`src/rtl/uart_capture_pkg.sv`:
```
// Shared types and helpers for the UART TX snoop/capture stage.
package uart_capture_pkg;

    typedef enum logic {
        CAP_GATHER = 1'b0,
        CAP_DRAIN  = 1'b1
    } cap_state_t;

    localparam logic [7:0] ASCII_LF = 8'h0a;

    // Picks the byte on the lowest strobed lane; lane 0 if no strobe is set.
    function automatic logic [7:0] lane_byte(input logic [3:0] we, input logic [31:0] wdata);
        logic [7:0] b;
        b = wdata[7:0];
        if (we[0])      b = wdata[7:0];
        else if (we[1]) b = wdata[15:8];
        else if (we[2]) b = wdata[23:16];
        else if (we[3]) b = wdata[31:24];
        return b;
    endfunction

endpackage

```
`src/rtl/uart_capture_if.sv`:
```
// Core bus snoop inputs plus the byte stream and statistics toward the consumer.
interface uart_capture_if;
    logic [31:0] bus_addr;
    logic [31:0] bus_wdata;
    logic [3:0]  bus_we;
    logic        byte_valid;
    logic        byte_ready;
    logic [7:0]  byte_data;
    logic        byte_eol;
    logic [15:0] drop_cnt;
    logic [15:0] line_cnt;

    modport master (
        output bus_addr, bus_wdata, bus_we, byte_ready,
        input  byte_valid, byte_data, byte_eol, drop_cnt, line_cnt
    );

    modport slave (
        input  bus_addr, bus_wdata, bus_we, byte_ready,
        output byte_valid, byte_data, byte_eol, drop_cnt, line_cnt
    );
endinterface

```
`src/rtl/uart_capture_sync_fifo.sv`:
```
// Single-clock FIFO; caller guarantees no push when full (unless popping) and no pop when empty.
module sync_fifo #(
    parameter int WIDTH = 9,
    parameter int DEPTH = 16
) (
    input  logic                     clk,
    input  logic                     reset,
    input  logic                     push,
    input  logic                     pop,
    input  logic [WIDTH-1:0]         wdata,
    output logic [WIDTH-1:0]         rdata,
    output logic                     full,
    output logic                     empty,
    output logic [$clog2(DEPTH):0]   count
);
    localparam int AW = $clog2(DEPTH);
    localparam logic [AW:0] FULL_CNT = (AW + 1)'(DEPTH);

    logic [WIDTH-1:0] mem [DEPTH];
    logic [AW-1:0]    wptr;
    logic [AW-1:0]    rptr;

    always_ff @(posedge clk) begin
        if (push) mem[wptr] <= wdata;
    end

    always_ff @(posedge clk) begin
        if (reset) begin
            wptr  <= '0;
            rptr  <= '0;
            count <= '0;
        end else begin
            if (push) wptr <= wptr + 1'b1;
            if (pop)  rptr <= rptr + 1'b1;
            if (push && !pop)      count <= count + 1'b1;
            else if (pop && !push) count <= count - 1'b1;
        end
    end

    assign rdata = mem[rptr];
    assign full  = (count == FULL_CNT);
    assign empty = (count == '0);
endmodule

```
`src/rtl/uart_capture.sv`:
```
// Captures CPU writes to the debug UART TX register and hands bytes to a consumer, optionally per line.
//   state      | meaning
//   CAP_GATHER | collecting bytes, output held back
//   CAP_DRAIN  | releasing buffered bytes to the consumer
module uart_capture
    import uart_capture_pkg::*;
#(
    parameter logic [31:0] UART_ADDR = 32'hf00000d0,
    parameter int          DEPTH     = 16,
    parameter bit          LINE_MODE = 1'b1,
    parameter int          TIMEOUT   = 256
) (
    input logic           clk,
    input logic           reset,
    uart_capture_if.slave port
);
    localparam int              CW          = $clog2(DEPTH) + 1;
    localparam int              IW          = $clog2(TIMEOUT + 1);
    localparam logic [CW-1:0]   FULL_CNT    = CW'(DEPTH);
    localparam logic [IW-1:0]   IDLE_LAST   = IW'(TIMEOUT - 1);
    localparam logic [31:0]     ADDR_MASK   = 32'hffff_fffc;
    localparam cap_state_t      RESET_STATE = LINE_MODE ? CAP_GATHER : CAP_DRAIN;

    cap_state_t    state;
    logic [IW-1:0] idle_cnt;
    logic [CW-1:0] count, count_next, pend_eol, pend_next;
    logic [15:0]   drop_cnt, line_cnt;
    logic [8:0]    head;
    logic [7:0]    in_byte;
    logic          full, empty, hit, push, pop, drop, in_eol, head_eol, valid;

    assign hit      = (port.bus_we != 4'b0) && (((port.bus_addr ^ UART_ADDR) & ADDR_MASK) == '0);
    assign in_byte  = lane_byte(port.bus_we, port.bus_wdata);
    assign in_eol   = (in_byte == ASCII_LF);
    assign valid    = (state == CAP_DRAIN) && !empty;
    assign pop      = valid && port.byte_ready;
    assign push     = hit && (!full || pop);
    assign drop     = hit && full && !pop;
    assign head_eol = !empty && head[8];

    sync_fifo #(.WIDTH(9), .DEPTH(DEPTH)) u_fifo (
        .clk   (clk),
        .reset (reset),
        .push  (push),
        .pop   (pop),
        .wdata ({in_eol, in_byte}),
        .rdata (head),
        .full  (full),
        .empty (empty),
        .count (count)
    );

    always_comb begin
        count_next = count;
        if (push && !pop)      count_next = count + 1'b1;
        else if (pop && !push) count_next = count - 1'b1;
        pend_next = pend_eol;
        if ((push && in_eol) && !(pop && head_eol))      pend_next = pend_eol + 1'b1;
        else if (!(push && in_eol) && (pop && head_eol)) pend_next = pend_eol - 1'b1;
    end

    always_ff @(posedge clk) begin
        if (reset) begin
            state    <= RESET_STATE;
            idle_cnt <= '0;
            pend_eol <= '0;
            drop_cnt <= '0;
            line_cnt <= '0;
        end else begin
            pend_eol <= pend_next;
            if (drop && drop_cnt != 16'hffff) drop_cnt <= drop_cnt + 1'b1;
            if (pop && head_eol)              line_cnt <= line_cnt + 1'b1;
            // Idle count saturates so a long quiet spell cannot wrap past the timeout.
            if (state == CAP_DRAIN || hit)   idle_cnt <= '0;
            else if (idle_cnt != IDLE_LAST)  idle_cnt <= idle_cnt + 1'b1;
            if (LINE_MODE) begin
                case (state)
                    CAP_GATHER:
                        if ((push && in_eol) || count_next == FULL_CNT ||
                            (idle_cnt == IDLE_LAST && !empty))
                            state <= CAP_DRAIN;
                    CAP_DRAIN:
                        if (((pop && head_eol) || count_next == '0) && pend_next == '0)
                            state <= CAP_GATHER;
                    default: state <= RESET_STATE;
                endcase
            end else begin
                state <= CAP_DRAIN;
            end
        end
    end

    assign port.byte_valid = valid;
    assign port.byte_data  = empty ? 8'h00 : head[7:0];
    assign port.byte_eol   = head_eol;
    assign port.drop_cnt   = drop_cnt;
    assign port.line_cnt   = line_cnt;
endmodule

```
`src/flat_wrapper.sv`:
```
// flat-port wrapper written by rule: the top's interface ports become plain ports
module uart_capture_flat import uart_capture_pkg::*;
#(
    parameter logic [31:0] UART_ADDR = 32'hf00000d0,
    parameter int          DEPTH     = 16,
    parameter bit          LINE_MODE = 1'b1,
    parameter int          TIMEOUT   = 256
)
  (clk, reset, port_bus_addr, port_bus_wdata, port_bus_we, port_byte_ready, port_byte_valid, port_byte_data, port_byte_eol, port_drop_cnt, port_line_cnt);
  uart_capture_if port_i ();
  input logic clk;
  input logic reset;
  input wire logic [$bits(port_i.bus_addr)-1:0] port_bus_addr;
  input wire logic [$bits(port_i.bus_wdata)-1:0] port_bus_wdata;
  input wire logic [$bits(port_i.bus_we)-1:0] port_bus_we;
  input wire logic [$bits(port_i.byte_ready)-1:0] port_byte_ready;
  output wire logic [$bits(port_i.byte_valid)-1:0] port_byte_valid;
  output wire logic [$bits(port_i.byte_data)-1:0] port_byte_data;
  output wire logic [$bits(port_i.byte_eol)-1:0] port_byte_eol;
  output wire logic [$bits(port_i.drop_cnt)-1:0] port_drop_cnt;
  output wire logic [$bits(port_i.line_cnt)-1:0] port_line_cnt;
  assign port_i.bus_addr = port_bus_addr;
  assign port_i.bus_wdata = port_bus_wdata;
  assign port_i.bus_we = port_bus_we;
  assign port_i.byte_ready = port_byte_ready;
  assign port_byte_valid = port_i.byte_valid;
  assign port_byte_data = port_i.byte_data;
  assign port_byte_eol = port_i.byte_eol;
  assign port_drop_cnt = port_i.drop_cnt;
  assign port_line_cnt = port_i.line_cnt;
  uart_capture #(.UART_ADDR(UART_ADDR), .DEPTH(DEPTH), .LINE_MODE(LINE_MODE), .TIMEOUT(TIMEOUT)) u_core (.clk(clk), .reset(reset), .port(port_i));
endmodule
```
`config.mk`:
```
export PLATFORM = ihp-sg13g2
export DESIGN_NAME = uart_capture_flat
export DESIGN_NICKNAME = d
export VERILOG_FILES = /design/src/rtl/uart_capture_pkg.sv /design/src/rtl/uart_capture_if.sv /design/src/rtl/uart_capture_sync_fifo.sv /design/src/rtl/uart_capture.sv /design/src/flat_wrapper.sv
export SDC_FILE = /design/constraint.sdc
export NUM_CORES = 1
export LEC_CHECK = 0
export BUFFER_PORTS_ARGS = -buffer_cell sg13g2_buf_2
export CORE_MARGIN = 20
export CORE_UTILIZATION = 40
export CTS_BUF_LIST = sg13g2_buf_4 sg13g2_buf_8
export DETAILED_ROUTE_END_ITERATION = 6
export GPL_ROUTABILITY_DRIVEN = 0
export SETUP_SLACK_MARGIN = 0.3
export SYNTH_ARGS = -nofsm -noshare
export SYNTH_HDL_FRONTEND = slang
export SYNTH_SLANG_ARGS = --single-unit
export TNS_END_PERCENT = 10
```
`constraint.sdc`:
```
create_clock -name clk -period 4.14 [get_ports clk]
set_clock_uncertainty 0.05 [all_clocks]
set_input_delay 0.207 -clock clk [delete_from_list [all_inputs] [get_ports clk]]
set_output_delay 0.207 -clock clk [all_outputs]
set_load 0.01 [all_outputs]
```
# After elaboration in Yosys (flattened, before gate mapping)
# Memory sizes are Yosys's and may differ from the RTL's. A register that Yosys moved wholly into a read port is not among the register bits.
# Cells that the tools add are included.
[totals]
regBits = 60
mem_bits_rw = 144
in_bits = 71
out_inout_bits = 42
memories = 1
[mem_list]
columns = ["name", "words", "word_bits", "read_ports", "rd_clocked_by_memory_dff", "wr", "line", "rtl"]
rows = [
  ["u_core.u_fifo.mem", 16, 9, 1, 1, 1, "uart_capture_sync_fifo.sv:19", "logic [WIDTH-1:0] mem [DEPTH];"],
]
[classes]
addsub = 9
eq_ne = 6
muxes = 16
n_bitwise = 2
reduce_logical = 33
[ops]
columns = ["cell", "n"]
rows = [
  ["two-way mux 8 bit", 5],
  ["adder 16 x 1 -> 16 bit, second input constant", 2],
  ["zero test 32 bit", 1],
  ["two-way mux 5 bit", 4],
  ["logical AND 1 bit", 16],
  ["inequality test 16 bit, second input constant", 1],
  ["zero test 5 bit", 3],
  ["adder 5 x 1 -> 5 bit, second input constant", 2],
  ["equality test 5 bit, second input constant", 2],
  ["subtractor 5 x 1 -> 5 bit, second input constant", 2],
  ["adder 9 x 1 -> 9 bit, second input constant", 1],
  ["equality test 9 x 8 -> 1 bit, second input constant", 1],
  ["inequality test 9 x 8 -> 1 bit, second input constant", 1],
  ["adder 4 x 1 -> 4 bit, second input constant", 2],
  ["equality test 8 x 4 -> 1 bit, second input constant", 1],
  ["two-way mux 4 bit", 2],
  ["inverter 7 bit", 1],
  ["zero test 1 bit", 6],
  ["logical OR 1 bit", 5],
  ["two-way mux 1 bit", 4],
  ["nonzero test 4 bit", 1],
  ["one-hot mux 1 bit (2 select lines)", 1],
  ["OR reduction 2 bit", 1],
  ["inverter 1 bit", 1],
]

# Longest topological paths before layout
# Gate-level depths: netlist of run 1.
[depth]
ltp_word = 15
mapped_depth = 14
mapped_depth_nobuf = 8

# Cells and area by module
# A second synthesis of run 1 with hierarchy kept.
[hier_totals]
cells_unflattened = 864
area_unflattened_um2 = 19144.8
[modules_own_cells]
columns = ["mod", "instances", "cells_each", "area_per_inst_um2"]
rows = [
  ["sync_fifo", 1, 498, 13667.2],
  ["uart_capture", 1, 366, 5477.6],
]

# Worst setup path after synthesis of run 1
# No wires, ideal clock.
[synth_path]
path_type = "register -> register"
startpoint = "register (tool-made name)"
endpoint = "register u_core.line_cnt[15] (netlist: u_core.port.line_cnt[15])"
arrival_ns = 1.582
required_ns = 3.970
path_slack_ns = 2.388
stages_incl_launch_ff = 11
path_buffers = 2
synth_period_minus_slack_ns = 1.752
path_cell_list = "dfrbpq_1 > buf_16 > mux4_1 > mux4_1 > nand4_1 > nor3_2 > and3_1 > buf_8 > nand4_1 > xor2_1 > nor2_2"
[synth_rtl]
columns = ["item", "line", "rtl"]
rows = [
  ["end signal, assigned", "uart_capture.sv:72", "if (pop && head_eol) line_cnt <= line_cnt + 1'b1;"],
  ["end, declared", "uart_capture.sv:27", "logic [15:0] drop_cnt, line_cnt;"],
]

==> metrics.txt, run 1 <==
DR WL Metal3=15610 um; PortBufs=110; Synth area leaders=dfrbpq_1, mux4_1, o21ai_1; setup tns final=0 ps; final wirelength=roughly 35000 um; Num CTS Buffers=31; final hold viol count=0; crit-path max FO=8; share of cells above drive strength 1=0.1098; Post-CTS Resized=0; Fill cells=roughly 2700; largest family of logic cells by synthesized area=simple AND/OR/NAND/NOR gates; max-cap violation count=0; # rows=57; vias in the first global route=8096; Final Max Slew Viols=0; fin nets=1465; post-layout min period=between 2000 and 3000 ps; fin worst setup slack=about 1500 ps; Pre-antenna DRT Iters=4; share of the synthesized area in the top cell type=0.5283; top_reg_cell synth=dfrbpq_1; GR Util All Layers=0.06687; pin count of the biggest net entering global routing=9; worst min path class=in -> reg; relative slew slack=0.8039; most common cell in the netlist=dfrbpq_1; post-route clock period utilization=0.6305; DP Wirelength=between 20000 and 30000 um; PnR Total Power=3.910 mW; post-synthesis mux area share=0.09058; area share of xor/xnor cells in the synthesized design=0.03838; RSZ-0062 raised after global routing=no; synthesized area=0.01929 sq mm; slew at the pin closest to its max-slew limit=around 500 ps; die height=about 260 um; crit path DAT=around 2400 ps; Initial Utilization=0.4081; antenna violations before repair=0; CTS clk-pin slew, worst paths=~30 ps; H-tree levels=2; Worst Setup Start Kind=register; outcome=completed; antenna fix cells=0; CORE AREA=approximately 0.047 sq mm; TritonCTS clock tree=built; buffer count from post-CTS setup fixing=0; CTS root buf=buf_8; vias post-DR=7956; Avg Inst Size Synth=roughly 18 sq um; Reg2Reg Depth=9; CP required=between 3000 and 4000 ps; reg2reg end=u_core.port.line_cnt[15]$_SDFFE_PP0P_; Max Fclk=roughly 380 MHz; Metal4 WL=495 um; full die area=about 0.067 sq mm; CTS max path bufs=3; R2R setup slack=about 1800 ps; Syn. warnings=1; Yosys reg bits=about 210; P&R area growth vs syn=15.10%; worst setup path end=port_byte_data[7]; Tapcell Cnt=0; GRT overflow=0; pins over their fanout limit=0; Hold Crit Start=reset; Yosys cell types=36; post-route ant nets=0; first-pass GRT wire length=about 55000 um; Clk Latency, worst-skew pair=roughly 270 ps; simple-gate portion of the synthesized area=0.1875; complex-gate fraction of the synthesized area=0.09735; drt via density=roughly 5.7; drt wl/cell=between 20 and 25 um; Metal2 wire length=about 18000 um; Post-synth top cells=dfrbpq_1, nand2_1, o21ai_1; PD cells=176.1 mW/mm^2; Yosys top cell by area=dfrbpq_1; Syn Inst Count=about 1100; DR iter-0 viols=between 300 and 400; number of I/O pins=roughly 110; leak pwr=between 1500 and 2000 nW; Setup WS pre-CTS=about 1800 ps; Die W=approximately 260 um; CTS Sinks=208; Top Layer Used=Metal5; Crit Path Class=reg -> out; Residual DRC=0; register area share after synthesis=0.5283; setup violators final=0; Max VDD drop=between 0.005 and 0.006 V; critical path capture point type=output port; hold-fix buffer count after cts=0
[registers in the layout, indices dropped and copies added, names as in the netlist, named ones only]
register,flops
u_core.pend_eol,5
u_core.idle_cnt,9
u_core.port.drop_cnt,16
u_core.u_fifo.wptr,4
u_core.u_fifo.rptr,4
u_core.port.line_cnt,16
u_core.state,1
u_core.u_fifo.count,5
u_core.u_fifo.mem,144
[cell type report]
type,instances,area (sq um),share of cell area
multi-input combinational,726,7982,0.3595
sequential,208,10190,0.4590
tie,208,1510,0.06800
clock buffer,33,778.4,0.03506
inverter,27,147.0,0.006620
timing repair buffer,192,1595,0.07184
[cell families after synthesis]
logic type                after synthesis
and+or+nand+nor                       427
DFF                                   208
AOI/OAI and AO/OA                     199
buffers and inverters                 123
xor gates and xnor gates               51
muxes                                  49
other                                   1
[stage by stage]
stage               std cells    util  area, sq um  hold slack [ps]
detailed placement       1361  0.4533        21420            225.3
floorplan                1265       -        20790            212.2
CTS                      1394  0.4697        22200            50.69
finish                   1394  0.4697        22200            64.30
global placement         1361  0.4533        21420            220.6
global route             1394  0.4697        22200            47.97
[critical path: stages, from the launching register on]
cell and delay (ps):
dfrbpq_1 420, buf_2 280, buf_1 250, buf_1 400
mux4_1 330, mux4_1 210, nor2b_1 100, buf_2 100
[cell usage in the layout (no fill, tap or decap), types with 3 or more instances in the layout]
cell      synthesis  routed
mux4_1           43      43
nor3_1           17      17
buf_1            43      81
or3_1             6       6
and3_1            9       9
nor4_2            3       3
and2_1           12      12
nor2_2            3       3
a221oi_1         11      11
xnor2_1          24      24
tiehi             1     208
mux2_1            6       6
nand3_1          20      20
nand2b_1         16      16
buf_8             1      33
nand4_1          18      18
dfrbpq_1        208     208
nand3b_1          5       5
xor2_1           27      27
nor2b_1          23      23
and4_1            5       5
or2_1             8       8
buf_2            29     111
nand2_1         185     185
nor4_1           11      11
o21ai_1         159     159
inv_1            27      27
nor2_1           81      81
a21oi_1          24      24
a22oi_1           3       3
[per-layer routing]
metal / GRT usage / up-vias
Metal1: - / 4294
Metal5: 0 / -
Metal2: 0.1648 / 3558
Metal3: 0.1085 / 102
Metal4: 0 / 2
[worst min path at each step]
stage                                          to  slack (ps)  depth (start not counted)
2_1_floorplan  u_core.u_fifo.mem[11][2]$_DFFE_PP_         210                          2
3_3_place_gp    u_core.u_fifo.mem[7][5]$_DFFE_PP_         220                          2
3_5_place_dp   u_core.u_fifo.mem[10][2]$_DFFE_PP_         230                          2
4_1_cts         u_core.u_fifo.count[4]$_SDFF_PP0_          50                          2
5_1_grt         u_core.u_fifo.count[4]$_SDFF_PP0_          50                          2
6_report        u_core.u_fifo.count[4]$_SDFF_PP0_          60                          2
[where the power goes]
part	total, mW	internal (mW)	switching (mW)
clock network	1.07	0.587	0.486
registers	2.72	2.72	0.000876
logic	0.115	0.0350	0.0795
No activity file was read; power rests on OpenSTA's default activity.
==> run 2, diff against run 1 <==
Settings changed: ABC_AREA set to 1.
Clock period 4.14 ns to 2.1 ns, I/O delays scaled along.
==> run 2 against run 1 <==
Compared with the run above: largest cell class unchanged; combinational power increased by 110%; die area increased by 2.5%; hold slack improved by 57 ps; cell count increased by 26%; highest routed layer is now Metal4; flip-flop and latch count unchanged; critical path type unchanged; area after synthesis increased by 2.9%; count of clock-buffer cells in the layout unchanged; register-to-register slack got worse by 1400 ps; utilization increased by 1.5 points; worst setup slack got worse by 1200 ps; sequential share of layout area decreased by 2.7 points.
==> metrics.txt, run 2 <==
setup violators final=0 (unchanged); GRT overflow=0 (unchanged); share of the synthesized area in the top cell type=0.5133 (-0.01497); vias in the first global route=9585 (+18%); worst min path class=in -> reg; Num CTS Buffers=31 (unchanged); Final Max Slew Viols=0 (unchanged); pin count of the biggest net entering global routing=9 (unchanged); crit path DAT=1630 ps (-720 ps); PortBufs=110 (unchanged); Worst Setup Start Kind=register; Max VDD drop=0.02189 V (+320%); synthesized area=0.01985 sq mm (+2.9%); GR Util All Layers=0.07659 (+0.009721); Residual DRC=0 (unchanged); final hold viol count=0 (unchanged); hold-fix buffer count after cts=0 (unchanged); fin nets=1831 (+25%); fin worst setup slack=313.4 ps (-1217 ps); share of cells above drive strength 1=0.1386 (+0.02888); setup tns final=0 ps (unchanged); DR iter-0 viols=395 (+23%); Yosys top cell by area=dfrbpq_1; drt wl/cell=22.90 um (-7.6%); relative slew slack=0.8577 (+0.05381); CTS clk-pin slew, worst paths=30 ps (about the same); biggest regs=u_core.u_fifo.mem x144, u_core.port.drop_cnt x16, u_core.port.line_cnt x16; CTS root buf=buf_8; Pre-antenna DRT Iters=5 (+1); vias post-DR=9667 (+22%); Syn Inst Count=1353 (+28%); Top reg by flops=u_core.u_fifo.mem; Yosys reg bits=208 (unchanged); antenna violations before repair=0 (unchanged); post-layout min period=between 1500 and 2000 ps; DP Wirelength=31340 um (+16%); most common cell after layout, fill and taps aside=nand2_1; CORE AREA=0.04872 sq mm (+3.1%); post-route ant nets=0 (unchanged); first-pass GRT wire length=63120 um (+16%); Initial Utilization=0.4074 (-0.0006901); CP required=1950 ps (-1930 ps); R2R setup slack=320 ps (-1430 ps); Synth area leaders=dfrbpq_1, o21ai_1, nand2_1; antenna fix cells=0 (unchanged); Crit Path Class=reg -> out; Yosys cell types=36 (unchanged); dpl cell area=0.02247 sq mm (+4.9%); leak pwr=1651 nW (-1.0%); # rows=58 (+1.8%); PnR Total Power=7.743 mW (+98%); Max Fclk=approximately 560 MHz; Post-synth top cells=nand2_1, o21ai_1, dfrbpq_1; TritonCTS clock tree=built; die height=262.8 um (+1.2%); Final Instance Area=0.02362 sq mm (+6.4%); max-cap violation count=0 (unchanged); Syn. warnings=1 (unchanged); Clk Latency, worst-skew pair=270 ps (about the same); full die area=0.06905 sq mm (+2.5%); max reg flops=144 (unchanged); Die W=262.8 um (+1.2%); P&R area growth vs syn=18.99%; PD cells=327.8 mW/mm^2 (+86%); most frequent cells in the layout=nand2_1, o21ai_1, tiehi, dfrbpq_1, inv_1; CTS Sinks=208 (unchanged); CTS max path bufs=3 (unchanged); H-tree levels=2 (unchanged); Avg Inst Size Synth=14.67 sq um (-20%); outcome=completed; crit-path max FO=8 (unchanged); post-route clock period utilization=0.8508; critical path capture point type=output port; RSZ-0062 raised after global routing=yes; Tapcell Cnt=0 (unchanged); slew at the pin closest to its max-slew limit=356.9 ps (-134.9 ps); most common cell in the netlist=nand2_1; register area share after synthesis=0.5133 (-0.01497); Setup WS pre-CTS=161.4 ps (-1591 ps); pins over their fanout limit=0 (unchanged); final wirelength=40310 um (+17%); top_reg_cell synth=dfrbpq_1; Fill cells=2936 (+8.0%); drt via density=5.493 (-3.8%); number of I/O pins=113 (unchanged)
[run 2: cell types whose count changed in the layout (fill, tap and decap cells not counted), moves of 24 or more]
cell | before | now
buf_1 | 81 | 105
a21oi_1 | 24 | 97
nand2_1 | 185 | 257
o21ai_1 | 159 | 218
mux4_1 | 43 | 0
nand3_1 | 20 | 79
inv_1 | 27 | 130
[run 2: worst max-delay path: stages (launching register included)]
cell and delay [ps]:
dfrbpq_1 270, buf_1 240, buf_2 200, a21oi_1 90
o21ai_1 50, nand3_1 90, and2_1 90, a221oi_1 190
buf_2 140
[run 2: cell type report]
| type | count | area [sq um] | share of cell area |
|---|---|---|---|
| sequential | 208 | 10190 | 0.4315 |
| multi-input combinational | 922 | 8083 | 0.3422 |
| timing repair buffer | 251 | 2281 | 0.09655 |
| tie | 208 | 1510 | 0.06391 |
| clock buffer | 33 | 778.4 | 0.03295 |
| inverter | 138 | 776.6 | 0.03287 |
[run 2: kinds of logic after synthesis]
kind of cell | count (synthesis) | synth area share
DFF | 208 | 0.5133
AOI/OAI and AO/OA | 354 | 0.1692
buffers and inverters | 222 | 0.07961
and+or+nand+nor | 558 | 0.2302
other | 1 | 0.0003656
xor gates and xnor gates | 10 | 0.007312
[run 2: timing repair]
item	in CTS	in global routing
setup buffers	1	17
setup endpoints to repair	12	56
gates resized for setup	30	28
pin swaps	4	10
[run 2: final timing paths]
path,from,endpoint,cells past startpoint
worst max register to register,register,u_core.port.line_cnt[11]$_SDFFE_PP0P_,16
worst max-delay path,register,port_byte_data[6],8
worst min-delay path,reset,u_core.pend_eol[4]$_SDFF_PP0_,3
worst min register to register,u_core.u_fifo.rptr[3]$_SDFFE_PP0P_,register,1
[run 2: metal layers]
layer | track usage | wire [um] | vias up
Metal2 | 0.1950 | 22160 | 4308
Metal1 | - | - | 5195
Metal5 | 0 | 0 | -
Metal4 | 0 | 919 | 0
Metal3 | 0.1194 | 17230 | 164
[run 2: metrics by stage]
stage                 util  cells  hold WS [ps]
detailed placement  0.4612   1709         230.3
global placement    0.4612   1709         223.1
CTS                 0.4790   1743         108.2
global route        0.4848   1760         116.6
floorplan                -   1560         207.1
finish              0.4848   1760         121.4
[run 2: power by group]
group	switching [mW]	internal (mW)	total (mW)
clock network	0.980	1.16	2.14
logic	0.174	0.0689	0.243
registers	0.00181	5.36	5.36
==> run 3, diff against run 2 <==
Settings changed: PLACE_DENSITY set to 0.62.
==> run 3 against run 2 <==
Compared with the run above: via count is 2.3% lower; hold slack worse by 7.3 ps; cell count is 0.23% lower; wire length is 4.4% lower; final area hardly changed; combinational power is 4% lower; critical path depth is 11 higher; sequential share of layout area hardly changed; non-clock buffer count is 4 lower; critical endpoint is now u_core.state$_SDFF_PP0_.
==> metrics.txt, run 3 (same netlist as run 2, synthesis figures left out) <==
die height=262.8 um (unchanged); pins over their fanout limit=0 (unchanged); antenna fix cells=0 (unchanged); final hold viol count=0 (unchanged); delay-heaviest family, CP=simple AND/OR/NAND/NOR gates; CTS Sinks=208 (unchanged); GRT overflow=0 (unchanged); CTS root buf=buf_8; Die W=262.8 um (unchanged); Final Instance Area=0.02360 sq mm (about the same); PortBufs=110 (unchanged); GR Util All Layers=0.07334 (-0.003254); CTS clk-pin slew, worst paths=30 ps (about the same); full die area=0.06905 sq mm (unchanged); fin worst setup slack=360.4 ps (+47.00 ps); post-route clock period utilization=0.8284 (-0.02238); CORE AREA=0.04872 sq mm (unchanged); crit-path max FO=7 (-1); Crit Path Class=reg -> reg; critical path capture point type=register; slew at the pin closest to its max-slew limit=325.2 ps (-31.67 ps); post-layout min period=1740 ps (-47.00 ps); max reg flops=144 (unchanged); Tapcell Cnt=0 (unchanged); worst min path class=in -> reg; crit path DAT=1840 ps (+210 ps); dpl cell area=0.02248 sq mm (about the same); biggest regs=u_core.u_fifo.mem x144, u_core.port.drop_cnt x16, u_core.port.line_cnt x16; Max VDD drop=0.008111 V (-63%); CP required=2200 ps (+250 ps); share of cells above drive strength 1=0.1458 (+0.007150); Initial Utilization=0.4074 (unchanged); fin nets=1827 (-0.22%); TritonCTS clock tree=built; most used cell, CP=nand2_2; final wirelength=38520 um (-4.4%); pin count of the biggest net entering global routing=9 (unchanged); PD cells=327.6 mW/mm^2 (about the same); Max Fclk=574.8 MHz (+2.7%); most frequent cells in the layout=nand2_1, o21ai_1, tiehi, dfrbpq_1, inv_1; most common cell after layout, fill and taps aside=nand2_1; H-tree levels=2 (unchanged); vias post-DR=9442 (-2.3%); Clk Latency, worst-skew pair=270 ps (about the same); Worst Setup Start Kind=register; DP Wirelength=30470 um (-2.8%); antenna violations before repair=0 (unchanged); vias in the first global route=9559 (-0.27%); Critical Path Slowest Stage Cell=dfrbpq_2; Final Max Slew Viols=0 (unchanged); leak pwr=1650 nW (about the same); DR iter-0 viols=363 (-8.1%); # rows=58 (unchanged); max incr delay on CP=220 ps (-50 ps); P&R area growth vs syn=18.90% (about the same); CTS max path bufs=3 (unchanged); crit-path cells=buf_8 -> nor2_1 -> nand3b_1 -> nand3_1 -> nand3_1 -> buf_4 -> nand2_2 -> nand2_2 -> buf_1 -> buf_1 -> nand2_2 -> nand2_2 -> nand2_1 -> nand2_1 -> nand2_2 -> nor2_2 -> nand2_1 -> nor2_2 -> a21oi_1; RSZ-0062 raised after global routing=yes; number of I/O pins=113 (unchanged); Setup WS pre-CTS=205.4 ps (+43.95 ps); relative slew slack=0.8703 (+0.01263); Num CTS Buffers=31 (unchanged); post-route ant nets=0 (unchanged); setup tns final=0 ps (unchanged); drt via density=5.377 (-2.1%); Residual DRC=0 (unchanged); Fill cells=2966 (+1.0%); Pre-antenna DRT Iters=4 (-1); first-pass GRT wire length=61270 um (-2.9%); Top reg by flops=u_core.u_fifo.mem; CP bufs+invs=4 (+1); setup violators final=0 (unchanged); outcome=completed; max-cap violation count=0 (unchanged); drt wl/cell=21.94 um (-4.2%)
run 3: changes by cell type in the layout (fill, tap and decap cells not counted), sizes merged:
cell / before / now
dlygate4sd3: 0 / 1
buf: 284 / 279
run 3: power by group:
part | switching [mW] | internal, mW
sequential | 0.00184 | 5.36
combinational | 0.164 | 0.0686
clock | 0.979 | 1.16
total | 1.14 | 6.59
run 3: stage by stage:
| step | hold WS, ps | std cells | total power [mW] | utilization |
|---|---|---|---|---|
| after floorplan | 207.1 | 1560 | 5.564 | - |
| after global placement | 223.8 | 1709 | 5.644 | 0.4613 |
| after detailed placement | 227.0 | 1709 | 5.646 | 0.4613 |
| after CTS | 100.6 | 1744 | 7.775 | 0.4802 |
| after global routing | 127.5 | 1756 | 7.942 | 0.4844 |
| final | 114.1 | 1756 | 7.732 | 0.4844 |
run 3: timing repair:
item                       in CTS  in global routing
pin swaps                       9                 13
hold buffers                    1                  0
setup endpoints to repair      12                 32
resized for setup              34                 26
setup buffers                   1                 12
hold endpoints to repair        3                  0
run 3: area by class of cell:
type | instances | area [sq um] | share of cell area
tie | 208 | 1510 | 0.06396
inverter | 138 | 778.4 | 0.03298
multi-input combinational | 922 | 8127 | 0.3443
timing repair buffer | 247 | 2214 | 0.09378
sequential | 208 | 10200 | 0.4320
clock buffer | 33 | 778.4 | 0.03298
run 3: worst paths after layout:
check	start	to	slack [ps]	cells after the start
min reg2reg	u_core.u_fifo.rptr[3]$_SDFFE_PP0P_	u_core.u_fifo.rptr[3]$_SDFFE_PP0P_	230	1
max reg2reg	register	u_core.state$_SDFF_PP0_	360	19
min	port_bus_wdata[8]	u_core.u_fifo.mem[5][0]$_DFFE_PP_	110	5
max	register	u_core.state$_SDFF_PP0_	360	19
run 3: tightest hold or removal path, delay by kind of cell:
kind / cells / cell delay [ps]
buffers and inverters: 1 / 60
AO/OA/AOI/OAI: 2 / 150
AND/OR/NAND/NOR: 2 / 90
run 3: per-layer routing:
| metal | track usage | routed length, um | up-vias | part of all wire |
|---|---|---|---|---|
| Metal1 | - | - | 5176 | - |
| Metal2 | 0.1901 | 21930 | 4153 | 0.57 |
| Metal3 | 0.1116 | 16000 | 113 | 0.42 |
| Metal4 | 0 | 591 | 0 | 0.015 |
| Metal5 | 0 | 0 | - | 0 |
